### config.mk
export PLATFORM = asap7
export DESIGN_NAME = pq_req_seq_flat
export DESIGN_NICKNAME = d
export VERILOG_FILES = /design/src/rtl/pq_pkg.sv /design/src/rtl/pq_req_seq_if.sv /design/src/rtl/pq_req_seq.sv /design/src/flat_wrapper.sv
export SDC_FILE = /design/constraint.sdc
export NUM_CORES = 1
export LEC_CHECK = 0
export BUFFER_PORTS_ARGS = -buffer_cell BUFx2_ASAP7_75t_R
export CAP_MARGIN = 20
export CORE_MARGIN = 2.5
export CORE_UTILIZATION = 58
export CORNER = BC
export DETAILED_ROUTE_END_ITERATION = 7
export PLACE_DENSITY = 0.8
export SYNTH_ARGS = -nofsm -noshare
export SYNTH_HDL_FRONTEND = slang
export SYNTH_SLANG_ARGS = --single-unit
export TNS_END_PERCENT = 20
### constraint.sdc
# times in ps, capacitances in fF
create_clock -name clk -period 220 [get_ports clk]
set_clock_uncertainty 5 [all_clocks]
set_input_delay 11 -clock clk [delete_from_list [all_inputs] [get_ports clk]]
set_output_delay 11 -clock clk [all_outputs]
set_load 2 [all_outputs]
### src/rtl/pq_pkg.sv
// Shared key/value types and constants for the priority queue and its request sequencer.
package pq_pkg;

   localparam int KEY_W = 8;
   localparam int VAL_W = 8;

   typedef struct packed {
      logic [KEY_W-1:0] key;
      logic [VAL_W-1:0] value;
   } kv_t;

   localparam logic [KEY_W-1:0] KEY0   = '0;
   localparam logic [KEY_W-1:0] KEYINF = '1;

   typedef enum logic [1:0] {
      OP_NOP  = 2'b00,
      OP_ENQ  = 2'b01,
      OP_DEQ  = 2'b10,
      OP_REPL = 2'b11
   } op_t;

endpackage

### src/rtl/pq_req_seq_if.sv
// Request, response and PQ device-side signals of the request sequencer.
// The sequencer is the slave of the request channel and drives the PQ strobes.
interface pq_req_seq_if;

   logic        req_valid;
   logic        req_ready;
   logic [1:0]  req_op;
   pq_pkg::kv_t req_kv;

   logic        pq_enq;
   logic        pq_deq;
   pq_pkg::kv_t pq_kvi;
   pq_pkg::kv_t pq_kvo;
   logic        pq_full;
   logic        pq_empty;
   logic        pq_busy;

   logic        rsp_valid;
   logic        rsp_ready;
   pq_pkg::kv_t rsp_kv;
   logic        rsp_err;

   modport slave (
      input  req_valid, req_op, req_kv,
      input  pq_kvo, pq_full, pq_empty, pq_busy,
      input  rsp_ready,
      output req_ready,
      output pq_enq, pq_deq, pq_kvi,
      output rsp_valid, rsp_kv, rsp_err
   );

   modport master (
      output req_valid, req_op, req_kv,
      output pq_kvo, pq_full, pq_empty, pq_busy,
      output rsp_ready,
      input  req_ready,
      input  pq_enq, pq_deq, pq_kvi,
      input  rsp_valid, rsp_kv, rsp_err
   );

endinterface

### src/rtl/pq_req_seq.sv
// Request sequencer in front of the shift-register PQ: buffers ENQ/DEQ/REPLACE commands,
// issues them when the PQ can accept, and returns one response per legal command.
module pq_req_seq
   import pq_pkg::*;
#(
   parameter int CMD_DEPTH = 4
) (
   input  logic                       clk,
   input  logic                       rst,
   pq_req_seq_if.slave                bus,
   output logic [$clog2(CMD_DEPTH):0] cmd_count
);

   localparam int AW = $clog2(CMD_DEPTH);
   localparam logic [AW:0] DEPTH_CNT = (AW+1)'(CMD_DEPTH);
   localparam kv_t KV_EMPTY = '{key: KEYINF, value: '0};

   typedef struct packed {
      op_t op;
      kv_t kv;
   } cmd_t;

   typedef enum logic {
      IDLE,
      REPL_ENQ
   } state_t;

   cmd_t          mem [CMD_DEPTH];
   logic [AW-1:0] wr_ptr;
   logic [AW-1:0] rd_ptr;
   cmd_t          head;
   logic          push;
   logic          pop;
   logic          issue_ok;

   state_t        state;
   state_t        state_nxt;
   kv_t           held_kv;
   logic          held_load;
   logic          rsp_load;
   kv_t           rsp_kv_nxt;
   logic          rsp_err_nxt;

   assign bus.req_ready = !rst && (cmd_count != DEPTH_CNT);
   assign push          = bus.req_valid && bus.req_ready;
   assign head          = mem[rd_ptr];
   assign issue_ok      = !rst && (state == IDLE) && (cmd_count != '0) && !bus.pq_busy &&
                          (!bus.rsp_valid || bus.rsp_ready);

   // NOTE: sequential state is updated with non-blocking assignments so every register
   // samples pre-edge values regardless of process evaluation order.
   always_ff @(posedge clk) begin
      if (rst) begin
         wr_ptr    <= '0;
         rd_ptr    <= '0;
         cmd_count <= '0;
      end else begin
         if (push) wr_ptr <= wr_ptr + 1'b1;
         if (pop)  rd_ptr <= rd_ptr + 1'b1;
         case ({push, pop})
            2'b10:   cmd_count <= cmd_count + 1'b1;
            2'b01:   cmd_count <= cmd_count - 1'b1;
            default: cmd_count <= cmd_count;
         endcase
      end
   end

   // NOTE: the storage array is deliberately not reset; the pointers alone decide which
   // entries are valid, so clearing the data would only cost reset fan-out.
   always_ff @(posedge clk) begin
      if (push) mem[wr_ptr] <= '{op: op_t'(bus.req_op), kv: bus.req_kv};
   end

   // NOTE: every output of this block gets a default first, so no path leaves a
   // variable unassigned and no latch is inferred.
   always_comb begin
      state_nxt   = state;
      pop         = 1'b0;
      bus.pq_enq  = 1'b0;
      bus.pq_deq  = 1'b0;
      bus.pq_kvi  = head.kv;
      rsp_load    = 1'b0;
      rsp_kv_nxt  = bus.rsp_kv;
      rsp_err_nxt = bus.rsp_err;
      held_load   = 1'b0;

      unique case (state)
         IDLE: begin
            if (issue_ok) begin
               pop = 1'b1;
               case (head.op)
                  OP_ENQ: begin
                     rsp_load    = 1'b1;
                     rsp_kv_nxt  = head.kv;
                     rsp_err_nxt = bus.pq_full;
                     bus.pq_enq  = !bus.pq_full;
                  end
                  OP_DEQ: begin
                     rsp_load = 1'b1;
                     if (bus.pq_empty) begin
                        rsp_kv_nxt  = KV_EMPTY;
                        rsp_err_nxt = 1'b1;
                     end else begin
                        bus.pq_deq  = 1'b1;
                        rsp_kv_nxt  = bus.pq_kvo;
                        rsp_err_nxt = 1'b0;
                     end
                  end
                  OP_REPL: begin
                     rsp_load = 1'b1;
                     if (bus.pq_empty) begin
                        // Nothing to replace: insert the new pair and flag the empty case.
                        bus.pq_enq  = 1'b1;
                        rsp_kv_nxt  = KV_EMPTY;
                        rsp_err_nxt = 1'b1;
                     end else begin
                        // The PQ drops enq while deq is high, so the insert follows next cycle.
                        bus.pq_deq  = 1'b1;
                        rsp_kv_nxt  = bus.pq_kvo;
                        rsp_err_nxt = 1'b0;
                        held_load   = 1'b1;
                        state_nxt   = REPL_ENQ;
                     end
                  end
                  default: ;
               endcase
            end
         end
         REPL_ENQ: begin
            bus.pq_kvi = held_kv;
            if (!rst && !bus.pq_busy) begin
               bus.pq_enq = 1'b1;
               state_nxt  = IDLE;
            end
         end
      endcase
   end

   always_ff @(posedge clk) begin
      if (rst) begin
         state         <= IDLE;
         held_kv       <= '0;
         bus.rsp_valid <= 1'b0;
         bus.rsp_kv    <= '0;
         bus.rsp_err   <= 1'b0;
      end else begin
         state <= state_nxt;
         if (held_load) held_kv <= head.kv;
         if (rsp_load) begin
            bus.rsp_valid <= 1'b1;
            bus.rsp_kv    <= rsp_kv_nxt;
            bus.rsp_err   <= rsp_err_nxt;
         end else if (bus.rsp_valid && bus.rsp_ready) begin
            bus.rsp_valid <= 1'b0;
         end
      end
   end

   a_strobe_excl: assert property (@(posedge clk) disable iff (rst)
      !(bus.pq_enq && bus.pq_deq));
   a_strobe_busy: assert property (@(posedge clk) disable iff (rst)
      bus.pq_busy |-> !(bus.pq_enq || bus.pq_deq));

endmodule

### src/flat_wrapper.sv
// flat-port wrapper written by rule: the top's interface ports become plain ports
module pq_req_seq_flat import pq_pkg::*;
#(
   parameter int CMD_DEPTH = 4
)
  (clk, rst, cmd_count, bus_req_valid, bus_req_op, bus_req_kv, bus_pq_kvo, bus_pq_full, bus_pq_empty, bus_pq_busy, bus_rsp_ready, bus_req_ready, bus_pq_enq, bus_pq_deq, bus_pq_kvi, bus_rsp_valid, bus_rsp_kv, bus_rsp_err);
  pq_req_seq_if bus_i ();
  input  logic clk;
  input  logic rst;
  output logic [$clog2(CMD_DEPTH):0] cmd_count;
  input wire logic [$bits(bus_i.req_valid)-1:0] bus_req_valid;
  input wire logic [$bits(bus_i.req_op)-1:0] bus_req_op;
  input wire logic [$bits(bus_i.req_kv)-1:0] bus_req_kv;
  input wire logic [$bits(bus_i.pq_kvo)-1:0] bus_pq_kvo;
  input wire logic [$bits(bus_i.pq_full)-1:0] bus_pq_full;
  input wire logic [$bits(bus_i.pq_empty)-1:0] bus_pq_empty;
  input wire logic [$bits(bus_i.pq_busy)-1:0] bus_pq_busy;
  input wire logic [$bits(bus_i.rsp_ready)-1:0] bus_rsp_ready;
  output wire logic [$bits(bus_i.req_ready)-1:0] bus_req_ready;
  output wire logic [$bits(bus_i.pq_enq)-1:0] bus_pq_enq;
  output wire logic [$bits(bus_i.pq_deq)-1:0] bus_pq_deq;
  output wire logic [$bits(bus_i.pq_kvi)-1:0] bus_pq_kvi;
  output wire logic [$bits(bus_i.rsp_valid)-1:0] bus_rsp_valid;
  output wire logic [$bits(bus_i.rsp_kv)-1:0] bus_rsp_kv;
  output wire logic [$bits(bus_i.rsp_err)-1:0] bus_rsp_err;
  assign bus_i.req_valid = bus_req_valid;
  assign bus_i.req_op = bus_req_op;
  assign bus_i.req_kv = bus_req_kv;
  assign bus_i.pq_kvo = bus_pq_kvo;
  assign bus_i.pq_full = bus_pq_full;
  assign bus_i.pq_empty = bus_pq_empty;
  assign bus_i.pq_busy = bus_pq_busy;
  assign bus_i.rsp_ready = bus_rsp_ready;
  assign bus_req_ready = bus_i.req_ready;
  assign bus_pq_enq = bus_i.pq_enq;
  assign bus_pq_deq = bus_i.pq_deq;
  assign bus_pq_kvi = bus_i.pq_kvi;
  assign bus_rsp_valid = bus_i.rsp_valid;
  assign bus_rsp_kv = bus_i.rsp_kv;
  assign bus_rsp_err = bus_i.rsp_err;
  pq_req_seq #(.CMD_DEPTH(CMD_DEPTH)) u_core (.clk(clk), .rst(rst), .bus(bus_i), .cmd_count(cmd_count));
endmodule
## Word level (Yosys, flattened, before mapping)

Memories as Yosys holds them, arrays and structs flattened. A register that Yosys moved wholly into a read port is not among the register bits.
Cells that the tools add are included.

| word-level totals | value |
|---|---|
| memories | 1 |
| word-level logic and storage cells | 72 |
| bits of input ports | 41 |
| flip-flop bits (word level) | 42 |
| RAM bits | 72 |

| operators by class | value |
|---|---|
| eq/ne operators | 6 |
| multiplexer cells | 30 |
| bitwise logic cells | 1 |
| reduce and logical (&&, ||, !) cells | 20 |
| add/sub/neg operators | 4 |

Memory list:

| memory | depth | width | rd ports | clocked after Yosys merged registers in | write ports | line | RTL |
|---|---|---|---|---|---|---|---|
| u_core.mem | 4 | 18 | 1 | 1 | 1 | pq_req_seq.sv:28 | `cmd_t mem [CMD_DEPTH];` |

Operators with widths:

| cell | count |
|---|---|
| two-way mux 16 bit | 2 |
| case mux 16 bit (2 select lines) | 1 |
| two-way mux 1 bit | 20 |
| logical AND 1 bit | 8 |
| case mux 1 bit (2 select lines) | 4 |
| == test 2 bit, second input constant | 3 |
| case mux 3 bit (2 select lines) | 1 |
| nonzero test 2 bit | 3 |
| adder 2 x 1 -> 2 bit, second input constant | 2 |
| == test 2 x 1 -> 1 bit, second input constant | 2 |
| zero test 1 bit | 4 |
| two-way mux 2 bit | 2 |
| AND reduction 4 bit | 1 |
| adder 3 x 1 -> 3 bit, second input constant | 1 |
| != test 3 bit, second input constant | 1 |
| nonzero test 3 bit | 1 |
| OR reduction 3 bit | 1 |
| subtractor 3 x 1 -> 3 bit, second input constant | 1 |
| OR reduction 2 bit | 1 |
| logical OR 1 bit | 1 |
| inverter 1 bit | 1 |

## Longest topological paths before layout

Gate-level depths: netlist of run 1.

| depth | value |
|---|---|
| depth in word-level cells | 9 |
| gate-level depth with buffers | 9 |

## Worst setup path before layout of run 1

Ideal clock, no wire load.

| timing path | value |
|---|---|
| kind | reg2reg |
| start | reg (tool-made name) |
| end | reg u_core.held_kv[0] (netlist name) |
| period minus slack after synthesis | 209.6 ps |
| slack | 10.4 ps |
| arrival | 189.5 ps |
| stages on the path, launching flop included | 9 |
| data required time | 199.8 ps |
| buffers on the path | 3 |
| path through | DFFHQNx1 BUFx6f AND2x2 AO211x2 NAND2x1 AND4x1 BUFx6f BUFx2 OA211x2 |

RTL lines:

| element | line | RTL |
|---|---|---|
| end signal: assignment | pq_req_seq.sv:148 | `if (held_load) held_kv <= head.kv;` |
| end: declaration | pq_req_seq.sv:38 | `kv_t held_kv;` |

==> results of run 1 <==
flip-flops by register name (all words and copies together) (netlist names), named ones only:
| signal | count |
|---|---|
| u_core.mem | 72 |
| u_core.bus.rsp_kv | 16 |
| u_core.held_kv | 16 |
| u_core.cmd_count | 3 |
| u_core.rd_ptr | 2 |
| u_core.wr_ptr | 2 |
| u_core.bus.rsp_err | 1 |
| u_core.bus.rsp_valid | 1 |
| u_core.state | 1 |
layer usage:
layer | up-vias | routed length [um] | track usage [%]
M4 | 65 | 212 | 2.60
M6 | 0 | 0 | 0
M2 | 3524 | 777 | 19.5
M1 | 2625 | - | -
M3 | 479 | 890 | 16.0
M7 | - | 0 | 0
M5 | 0 | 49 | 2.14
timing repair:
item,4_1_cts,5_1_grt
resized for setup,13,3
pin swaps,4,6
hold buffers,143,0
setup endpoints to repair,18,54
setup buffers,4,0
endpoints found under the hold margin,95,0
cloned,2,0
cells by family after synthesis:
| family | count (synthesis) | synth area share, % |
|---|---|---|
| xor gates and xnor gates | 5 | 0.981 |
| AOI/OAI and AO/OA | 202 | 26.4 |
| buffers and inverters | 131 | 9.71 |
| and+or+nand+nor | 198 | 21.5 |
| DFF | 116 | 41.4 |
critical path, cell delays in order, from the launching register on:
cell,delay (ps)
DFFHQNx2,48
BUFx6f,18
BUFx8,22
OA211x2,37
OR3x1,22
OA21x2,13
BUFx2,16
layout by cell type (no fill, tap or decap), types with 4 or more instances in the layout:
| cell type | Yosys | layout |
|---|---|---|
| AOI211x1 | 7 | 7 |
| OAI21x1 | 7 | 7 |
| BUFx6f | 6 | 9 |
| AND2x2 | 7 | 7 |
| AO21x1 | 81 | 81 |
| BUFx2 | 20 | 222 |
| NAND2x1 | 61 | 60 |
| BUFx3 | 16 | 22 |
| AND3x1 | 8 | 8 |
| XNOR2x2 | 4 | 4 |
| BUFx4f | 1 | 5 |
| BUFx10 | 0 | 16 |
| OA211x2 | 64 | 64 |
| DFFHQNx1 | 116 | 111 |
| OR3x1 | 21 | 21 |
| NOR2x1 | 93 | 93 |
| OA21x2 | 30 | 30 |
| INVx3 | 0 | 4 |
| INVx1 | 86 | 86 |
| DFFHQNx2 | 0 | 5 |
| OA33x2 | 4 | 4 |
metrics by stage:
stage               utilization (%)  power (uW)  worst slack [ps]  instance area [um^2]  setup TNS, ps
CTS                            77.3        3060             -37.3                   106           -706
floorplan                         -        1810              10.4                  81.7              0
detailed placement             64.7        1940              2.39                  88.8              0
global route                   77.3        3140             -45.9                   106          -1097
finish                         77.3        3070             -44.3                   106           -868
global placement               64.7        1930              5.59                  88.8              0
final cells by class:
class,count,area [um^2]
Timing Repair Buffer,256,20.1
Fill cell,621,31.1
Sequential cell,116,33.9
Inverter,87,3.82
Clock inverter,4,0.292
Clock buffer,27,5.48
Multi-Input combinational cell,405,40.0
Tap cell,86,2.51
power by group through the flow:
| stage | logic (uW) | clock network [uW] | registers, uW |
|---|---|---|---|
| 2_1_floorplan | 609 | 0 | 1200 |
| 3_3_place_gp | 721 | 0 | 1210 |
| 3_5_place_dp | 730 | 0 | 1210 |
| 4_1_cts | 826 | 1040 | 1190 |
| 5_1_grt | 873 | 1070 | 1200 |
| 6_report | 835 | 1040 | 1190 |
worst max-delay path by stage:
stage	to	slack (ps)	depth (start not counted)
finish	bus_pq_kvi[0]	-44	6
global route	bus_pq_enq	-46	9
CTS	bus_pq_enq	-37	9
detailed placement	u_core.bus.rsp_kv[14]	2	7
global placement	u_core.bus.rsp_kv[8]	6	7
floorplan	u_core.held_kv[0]	10	8
==> summary.txt, run 1 <==
Asr flop ratio synth: 0%
Vias in the first global route: 6,061
WHS: 3.43 ps
Post-Syn Area: 81.7 um^2
Hold Crit Start: bus_pq_busy
Core footprint: 137 um^2
Worst hold path class: input port to flop
Initial core utilization: 59.5%
Clock Tree Root: BUFx4
Crit-path max FO: 32
Yosys warns: 1
GP Congestion: 0.547
Drt drc: 0
Combinational power share: 27.2%
#FFs+latches synth: 116
DIE AREA: 285 um^2
Total Routing Usage GR: 8.28%
Antenna viol nets, final: 0
Synth Flop Type: DFFHQNx1
Violation count after the first detailed-routing iteration: 145
Placed insts: 801
DRT Pass-1 Iters: 4
PortBufs: 80
Int Pwr: 2250 uW
Hold EP: u_core.rd_ptr[0]
Post-synthesis sequential area ratio: 41.4%
Synth cell count leaders: 116 x DFFHQNx1, 93 x NOR2x1, 86 x INVx1
Worst setup path category: flop to output port
Nets: 924
Maximum clock path buffer count: 2
First-pass GRT wire length: 3080 um
Drt via density: 6.82
Unrepaired setup endpoints after global routing: true
Worst-path clk slew: 10 ps
Final min period: 264 ps
Layout cell share with drive strength beyond 1: 46.3%
Switching Fraction: 26.8%
Post-route setup slack: -44.3 ps
Post-synth net total: 693
Synthesis-to-layout area growth: 29.9%
Mapped Avg Cell Area: 0.125 um^2
Worst Tran Pin Value: 61.4 ps
Post-Route WL: 1930 um
Non-Filler Instances: 981
Largest net degree at the start of global routing: 34
WL/cell: 1.97 um
Hold Crit Depth: 5
I/O pin total: 81
Routed vias: 6,693
Die height: 16.9 um
H-tree depth: 4
Failing checks: setup timing
Worst path required time: 204 ps
Clock sink count: 116
Max IR drop VDD: 12.1 mV
CTS tree: done
Hold Fails Final Rpt: 0
Clock share of power: 34.0%
Final worst-path cycle share: 120%
Max-slew violations: 0
Setup slack, reg-to-reg: -10 ps
Switching power: 821 uW
Final setup vio count: 50
Area contributors post-synth: DFFHQNx1 41%, NOR2x1 10%, OA211x2 9.1%
Number of buffers created by CTS: 17
CP endpoint kind: output port
Ant. Diodes: 0
Mapped Cells: 652
Cell Rows: 43
Yosys cell types: 32
Top cell type's share of synthesized area: 41.4%
Startpoint Class: flop
Hpwl dp: 1230 um
Worst slew margin: 80.8%
Gr ovfl total: 0
R2R Path End: u_core.bus.rsp_kv[3]
Leakage power: 0.0709 uW
Cells on worst reg2reg path: 9
Max Cap Violations: 0
Area leader, netlist: DFFHQNx1
Power share of the sequential group: 38.8%
Count leader, synth: DFFHQNx1
Worst skew pair latency: 63 ps
Die X: 16.9 um
Run status: complete, but fails checks
Maximum operating frequency: 3780 MHz
Critical path arrival: 248 ps
Power Dens Cells: 28,900 nW/um^2
No activity file was read; power rests on OpenSTA's default activity.
==> inputs of run 2 (changes only) <==
- ABC_AREA: unset -> 1
- CORE_UTILIZATION: 58 -> 59
- PLACE_DENSITY: 0.8 -> 0.81
==> run 2 against run 1 <==
  * The flow still finishes with violations (setup timing)
  * Critical endpoint is now bus_pq_kvi[6]
  * Critical path depth increased by 1
  * Die area increased by 3.9%
  * Final cell count increased by 9.3%
  * Via count increased by 5.2%
  * Sequential share of layout area decreased by 2.4 points
  * Flip-flop and latch count unchanged
  * Non-clock buffer count increased by 27
==> summary.txt, run 2 <==
Non-Filler Instances: 1,072 (+9.3%)
Startpoint Class: flop
Layout cell share with drive strength beyond 1: 41.9% (-4.4 points)
CTS tree: done
DIE AREA: 296 um^2 (+3.9%)
Reg with most FFs: u_core.mem
Largest net degree at the start of global routing: 38 (+12%)
R2R Path End: u_core.mem[0][8]
Ant. Diodes: 0 (unchanged)
Drt via density: 6.57 (-3.7%)
Worst skew pair latency: 61 ps (about the same)
Post-Syn Area: 87.8 um^2 (+7.5%)
Hold Fails Final Rpt: 0 (unchanged)
Hpwl dp: 1280 um (+4.1%)
DRT Pass-1 Iters: 4 (unchanged)
Max IR drop VDD: 7.52 mV (-38%)
Total Routing Usage GR: 8.03% (-0.25 points)
Area leader, netlist: DFFHQNx1
Worst-path clk slew: 10 ps (about the same)
Max reg flops: 72 (unchanged)
PortBufs: 80 (unchanged)
Top cell type's share of synthesized area: 38.5% (-2.9 points)
I/O pin total: 81 (unchanged)
Worst slew margin: 72.7% (-8.1 points)
Core footprint: 144 um^2 (+5.1%)
Worst setup path category: flop to output port
Final Cell Area: 115 um^2 (+7.9%)
Die X: 17.2 um (+2.0%)
Post-route setup slack: -32.9 ps (+11.4 ps)
Initial core utilization: 60.8% (+1.3 points)
Post-synth net total: 756 (+9.1%)
Final worst-path cycle share: 115% (-5.2 points)
Maximum operating frequency: 3950 MHz (+4.5%)
Cells on worst reg2reg path: 7 (-2)
Max Cap Violations: 0 (unchanged)
Run status: complete, but fails checks
Leakage power: 0.0739 uW (+4.3%)
Yosys warns: 1 (unchanged)
Synth Flop Type: DFFHQNx1
Crit-path max FO: 18 (-44%)
Post-Route WL: 2050 um (+6.3%)
Die height: 17.2 um (+2.0%)
#FFs+latches synth: 116 (unchanged)
Commonest non-fill, non-tap cell in the layout: BUFx2
Gr ovfl total: 0 (unchanged)
FF-to-FF Start: u_core.cmd_count[0]
Nets: 1,012 (+9.5%)
Drt drc: 0 (unchanged)
Antenna viol nets, final: 0 (unchanged)
Setup slack, reg-to-reg: -3 ps (+8 ps)
Power Dens Cells: 25,000 nW/um^2 (-14%)
Overall power: 2860 uW (-6.8%)
GP Congestion: 0.540 (-1.2%)
Area after DPL: 94.6 um^2 (+6.6%)
Area contributors post-synth: DFFHQNx1 39%, NOR2x1 13%, AO21x1 9.1%
Count leader, synth: NOR2x1
First-pass GRT wire length: 3170 um (+2.7%)
Most frequent cells in the layout: 216 x BUFx2, 132 x NOR2x1, 114 x DFFHQNx1
CP endpoint kind: output port
Placed insts: 863 (+7.7%)
Vias in the first global route: 6,531 (+7.8%)
Critical path arrival: 237 ps (-11 ps)
Hold EP: u_core.mem[2][12]
Mapped Cells: 715 (+9.7%)
H-tree depth: 4 (unchanged)
Asr flop ratio synth: 0% (unchanged)
Clock sink count: 116 (unchanged)
Routed vias: 7,041 (+5.2%)
Util after Layout: 79.3% (+2.0 points)
Mapped Avg Cell Area: 0.123 um^2 (-2.0%)
Cell Rows: 44 (+2.3%)
Violation count after the first detailed-routing iteration: 115 (-21%)
Synthesis-to-layout area growth: 30.4%
Clock Tree Root: BUFx4
Post-synthesis sequential area ratio: 38.5% (-2.9 points)
Final min period: 253 ps (-11.4 ps)
Unrepaired setup endpoints after global routing: true
Worst Tran Pin Value: 87.3 ps (+25.9 ps)
Maximum clock path buffer count: 2 (unchanged)
Biggest regs: u_core.mem x72, u_core.bus.rsp_kv x16, u_core.held_kv x16
Max-slew violations: 0 (unchanged)
Worst path required time: 204 ps (about the same)
Synth cell count leaders: 132 x NOR2x1, 116 x DFFHQNx1, 91 x AO21x1
Final setup vio count: 27 (-46%)
Failing checks: setup timing
Number of buffers created by CTS: 17 (unchanged)
Hold Crit Depth: 5 (unchanged)
WL/cell: 1.91 um (-2.7%)
Yosys cell types: 30 (-6.3%)
Worst hold path class: input port to flop
Hold Crit Start: bus_req_kv[12]
[run 2: changes by cell type after synthesis, sizes merged, moves of 7 or more]
cell    delta
AO21      +13
AOI21     +16
AOI211     -7
NAND2     +13
NOR2      +46
OA21      +25
OA211     -64
OAI21     +17
OAI22     +22
OR3       -21
[run 2: worst max path at each step]
stage	slack (ps)	depth (start not counted)	end
final	-33	7	bus_pq_kvi[6]
after global routing	-40	7	bus_pq_kvi[6]
after CTS	-24	7	bus_pq_enq
after detailed placement	2	8	u_core.state
after global placement	8	8	u_core.state
after floorplan	25	9	u_core.state
[run 2: through the flow]
stage          hold slack [ps]  worst slack, ps  setup TNS [ps]
2_1_floorplan             10.1             25.1               0
3_3_place_gp              23.4             7.90               0
3_5_place_dp              23.4             2.19               0
4_1_cts                  0.162            -24.3            -351
5_1_grt                  0.394            -39.6            -685
6_report                  1.93            -32.9            -461
[run 2: logic make-up (layout without fill, tap and decap cells)]
kind of cell,count (synthesis),after routing,share of synthesized area [%]
and+or+nand+nor,248,248,26.4
AOI/OAI and AO/OA,216,216,25.4
buffers and inverters,135,404,9.61
DFF,116,116,38.5
[run 2: final cells by class]
| class | count | area [um^2] |
|---|---|---|
| Tap cell | 88 | 2.57 |
| Clock buffer | 26 | 4.56 |
| Inverter | 89 | 4.20 |
| Sequential cell | 116 | 33.9 |
| Fill cell | 606 | 29.8 |
| Multi-Input combinational cell | 464 | 45.5 |
| Clock inverter | 6 | 0.467 |
| Timing Repair Buffer | 283 | 23.3 |
[run 2: per-layer routing]
layer	routed length, um	GRT usage, %
M7	0	0
M6	0	0
M5	52	2.09
M4	190	2.31
M3	1010	16.1
M2	797	18.3
[run 2: worst max-delay path, cell delays in order, from the launching register on]
cell      delay, ps
DFFHQNx2         53
INVx8            13
BUFx12f          17
AO21x1           21
OAI22x1          16
INVx1            13
AO21x1           19
BUFx3            15
[run 2: what timing repair did]
| action | in CTS | in global routing |
|---|---|---|
| hold buffers | 138 | 3 |
| pin swaps | 10 | 21 |
| setup endpoints to repair | 18 | 56 |
| cloned | 1 | 2 |
| setup buffers | 15 | 18 |
| gates resized for setup | 28 | 16 |
| endpoints found under the hold margin | 99 | 7 |
[run 2: where the power goes]
group / switching (uW) / total [uW] / internal (uW)
logic: 407 / 848 / 442
registers: 88.3 / 1100 / 1010
clock network: 348 / 917 / 569
total: 843 / 2860 / 2020
==> inputs of run 3 (changes only) <==
- GPL_TIMING_DRIVEN: unset -> 0
==> run 3 against run 2 <==
  * The flow still finishes with violations (setup timing)
  * Non-clock buffer count up 30
  * Maximum frequency is 3.4% higher
  * Die area is the same
  * Setup slack better by 8.3 ps
  * Combinational power rose by 5.3%
  * Via count is 4.0% higher
  * Sequential share of layout area shrank 1.1 points
  * Register-to-register slack lost 8 ps
  * Final area increased by 3.8%
  * Largest power group unchanged
  * Total power is 7.0% higher
  * Flip-flop and latch count did not move
  * Utilization rose by 3.0 points
==> summary.txt, run 3 (synthesis results as in run 2) <==
Power share of the sequential group: 35.7% (-2.6 points)
Max reg flops: 72 (unchanged)
Biggest regs: u_core.mem x72, u_core.bus.rsp_kv x16, u_core.held_kv x16
Int Pwr: 2180 uW (+8.0%)
Commonest non-fill, non-tap cell in the layout: BUFx2
Final min period: 245 ps (-8.26 ps)
Drt via density: 6.64 (+1.2%)
Hold Fails Final Rpt: 0 (unchanged)
PortBufs: 79 (-1.3%)
Gr ovfl total: 0 (unchanged)
Slowest stage delay, CP: 39 ps (-13 ps)
Worst-path clk slew: 11 ps (about the same)
Power Dens Cells: 25,800 nW/um^2 (+3.1%)
Ant. Diodes: 0 (unchanged)
WL/cell: 2.01 um (+5.1%)
Largest net degree at the start of global routing: 17 (-55%)
Reg with most FFs: u_core.mem
Nets: 1,042 (+3.0%)
Crit-path max FO: 10 (-8)
Vias in the first global route: 6,856 (+5.0%)
DRT Pass-1 Iters: 4 (unchanged)
Final setup vio count: 50 (+85%)
DIE AREA: 296 um^2 (unchanged)
I/O pin total: 81 (unchanged)
Switching Fraction: 28.8% (-0.62 points)
Max IR drop VDD: 7.66 mV (+1.9%)
H-tree depth: 4 (unchanged)
Worst Tran Pin Value: 47.6 ps (-39.7 ps)
Worst path required time: 204 ps (about the same)
Setup Total Neg Slack: -519 ps (-58.1 ps)
CP endpoint kind: output port
Switching power: 883 uW (+4.8%)
Number of buffers created by CTS: 17 (unchanged)
Synthesis-to-layout area growth: 35.3%
CTS tree: done
Slowest cell on the critical path: DFFHQNx1
Util after Layout: 82.3% (+3.0 points)
Critical-path cell list: BUFx6f -> INVx6 -> BUFx6f -> AO21x1 -> OAI22x1 -> INVx1 -> AO21x1 -> BUFx3
First-pass GRT wire length: 3460 um (+9.2%)
Worst slack, placed: 2.90 ps (+0.708 ps)
Layout cell share with drive strength beyond 1: 44.2% (+2.3 points)
Clock Tree Root: BUFx4
Hpwl dp: 1420 um (+11%)
Unrepaired setup endpoints after global routing: true
Worst slew margin: 85.1% (+12 points)
Worst skew pair latency: 62 ps (about the same)
Total Routing Usage GR: 8.90% (+0.86 points)
Fillers: 578 (-4.6%)
Maximum clock path buffer count: 2 (unchanged)
Maximum operating frequency: 4090 MHz (+3.4%)
Routed vias: 7,322 (+4.0%)
Clock sink count: 116 (unchanged)
Antenna viol nets, final: 0 (unchanged)
Worst setup path category: flop to output port
Initial core utilization: 60.8% (unchanged)
Worst hold path class: input port to flop
Critical path arrival: 229 ps (-8 ps)
Run status: complete, but fails checks
Final worst-path cycle share: 111% (-3.8 points)
Max Cap Violations: 0 (unchanged)
Drt drc: 0 (unchanged)
Core footprint: 144 um^2 (unchanged)
Startpoint Class: flop
Leakage power: 0.0799 uW (+8.0%)
GP Congestion: 0.563 (+4.1%)
Clock share of power: 35.1% (+3.1 points)
Overall power: 3060 uW (+7.0%)
Violation count after the first detailed-routing iteration: 130 (+13%)
Die X: 17.2 um (unchanged)
Die height: 17.2 um (unchanged)
Post-Route WL: 2220 um (+8.0%)
Cell Rows: 44 (unchanged)
Combinational power share: 29.2% (-0.5 points)
Failing checks: setup timing
Max-slew violations: 0 (unchanged)
Most frequent cells in the layout: 233 x BUFx2, 124 x NOR2x1, 116 x DFFHQNx1
Post-route setup slack: -24.7 ps (+8.26 ps)
-- run 3: power groups by stage --
stage	Clock, uW	Combinational, uW	Sequential [uW]
floorplan	0	571	1100
global placement	0	688	1110
detailed placement	0	696	1110
CTS	1070	849	1090
global route	1100	929	1100
finish	1070	893	1090
-- run 3: critical path, delay by kind of cell, from the launching register on --
family | cells | cell delay [ps]
AO/OA/AOI/OAI | 3 | 51
buffers and inverters | 5 | 70
flip-flops | 1 | 39
-- run 3: per-stage QoR --
step           hold WS, ps  cells  area [um^2]
5_1_grt               3.54   1102          119
4_1_cts              0.177   1092          117
6_report              3.31   1102          119
3_3_place_gp          23.5    882         96.1
2_1_floorplan         10.1    715         87.8
3_5_place_dp          23.7    882         96.1
-- run 3: final timing paths --
check,from,endpoint,slack (ps),cells past startpoint
worst min register to register,u_core.mem[2][15],u_core.mem[2][15],40,2
worst max-delay path,flop,bus_pq_kvi[12],-25,8
worst max register to register,flop,u_core.bus.rsp_kv[8],-10,11
worst min-delay path,bus_pq_empty,u_core.held_kv[9],3,6
-- run 3: layout make-up --
type | count | area (um^2) | share of cell area (%)
multi-input combinational | 464 | 46.0 | 38.7
sequential | 116 | 33.8 | 28.5
timing repair buffer | 267 | 20.6 | 17.4
buffer | 46 | 5.64 | 4.75
clock buffer | 24 | 5.34 | 4.49
inverter | 89 | 4.20 | 3.53
tap | 88 | 2.57 | 2.16
clock inverter | 8 | 0.642 | 0.540
-- run 3: what timing repair did --
action                                  CTS  global route
hold buffers                            151             1
cloned                                    1             0
endpoints found under the hold margin   113            11
endpoints found under the setup margin   18            50
gates resized for setup                  41            23
setup buffers                            26             9
pin swaps                                16            16
-- run 3: metal layers --
layer  routed length [um]  GRT usage, %  share of wire [%]
M7                      0             0                  0
M4                    223          2.65                 10
M2                    827          19.5                 37
M6                      0             0                  0
M5                     53          2.00                2.4
M3                   1110          18.6                 50
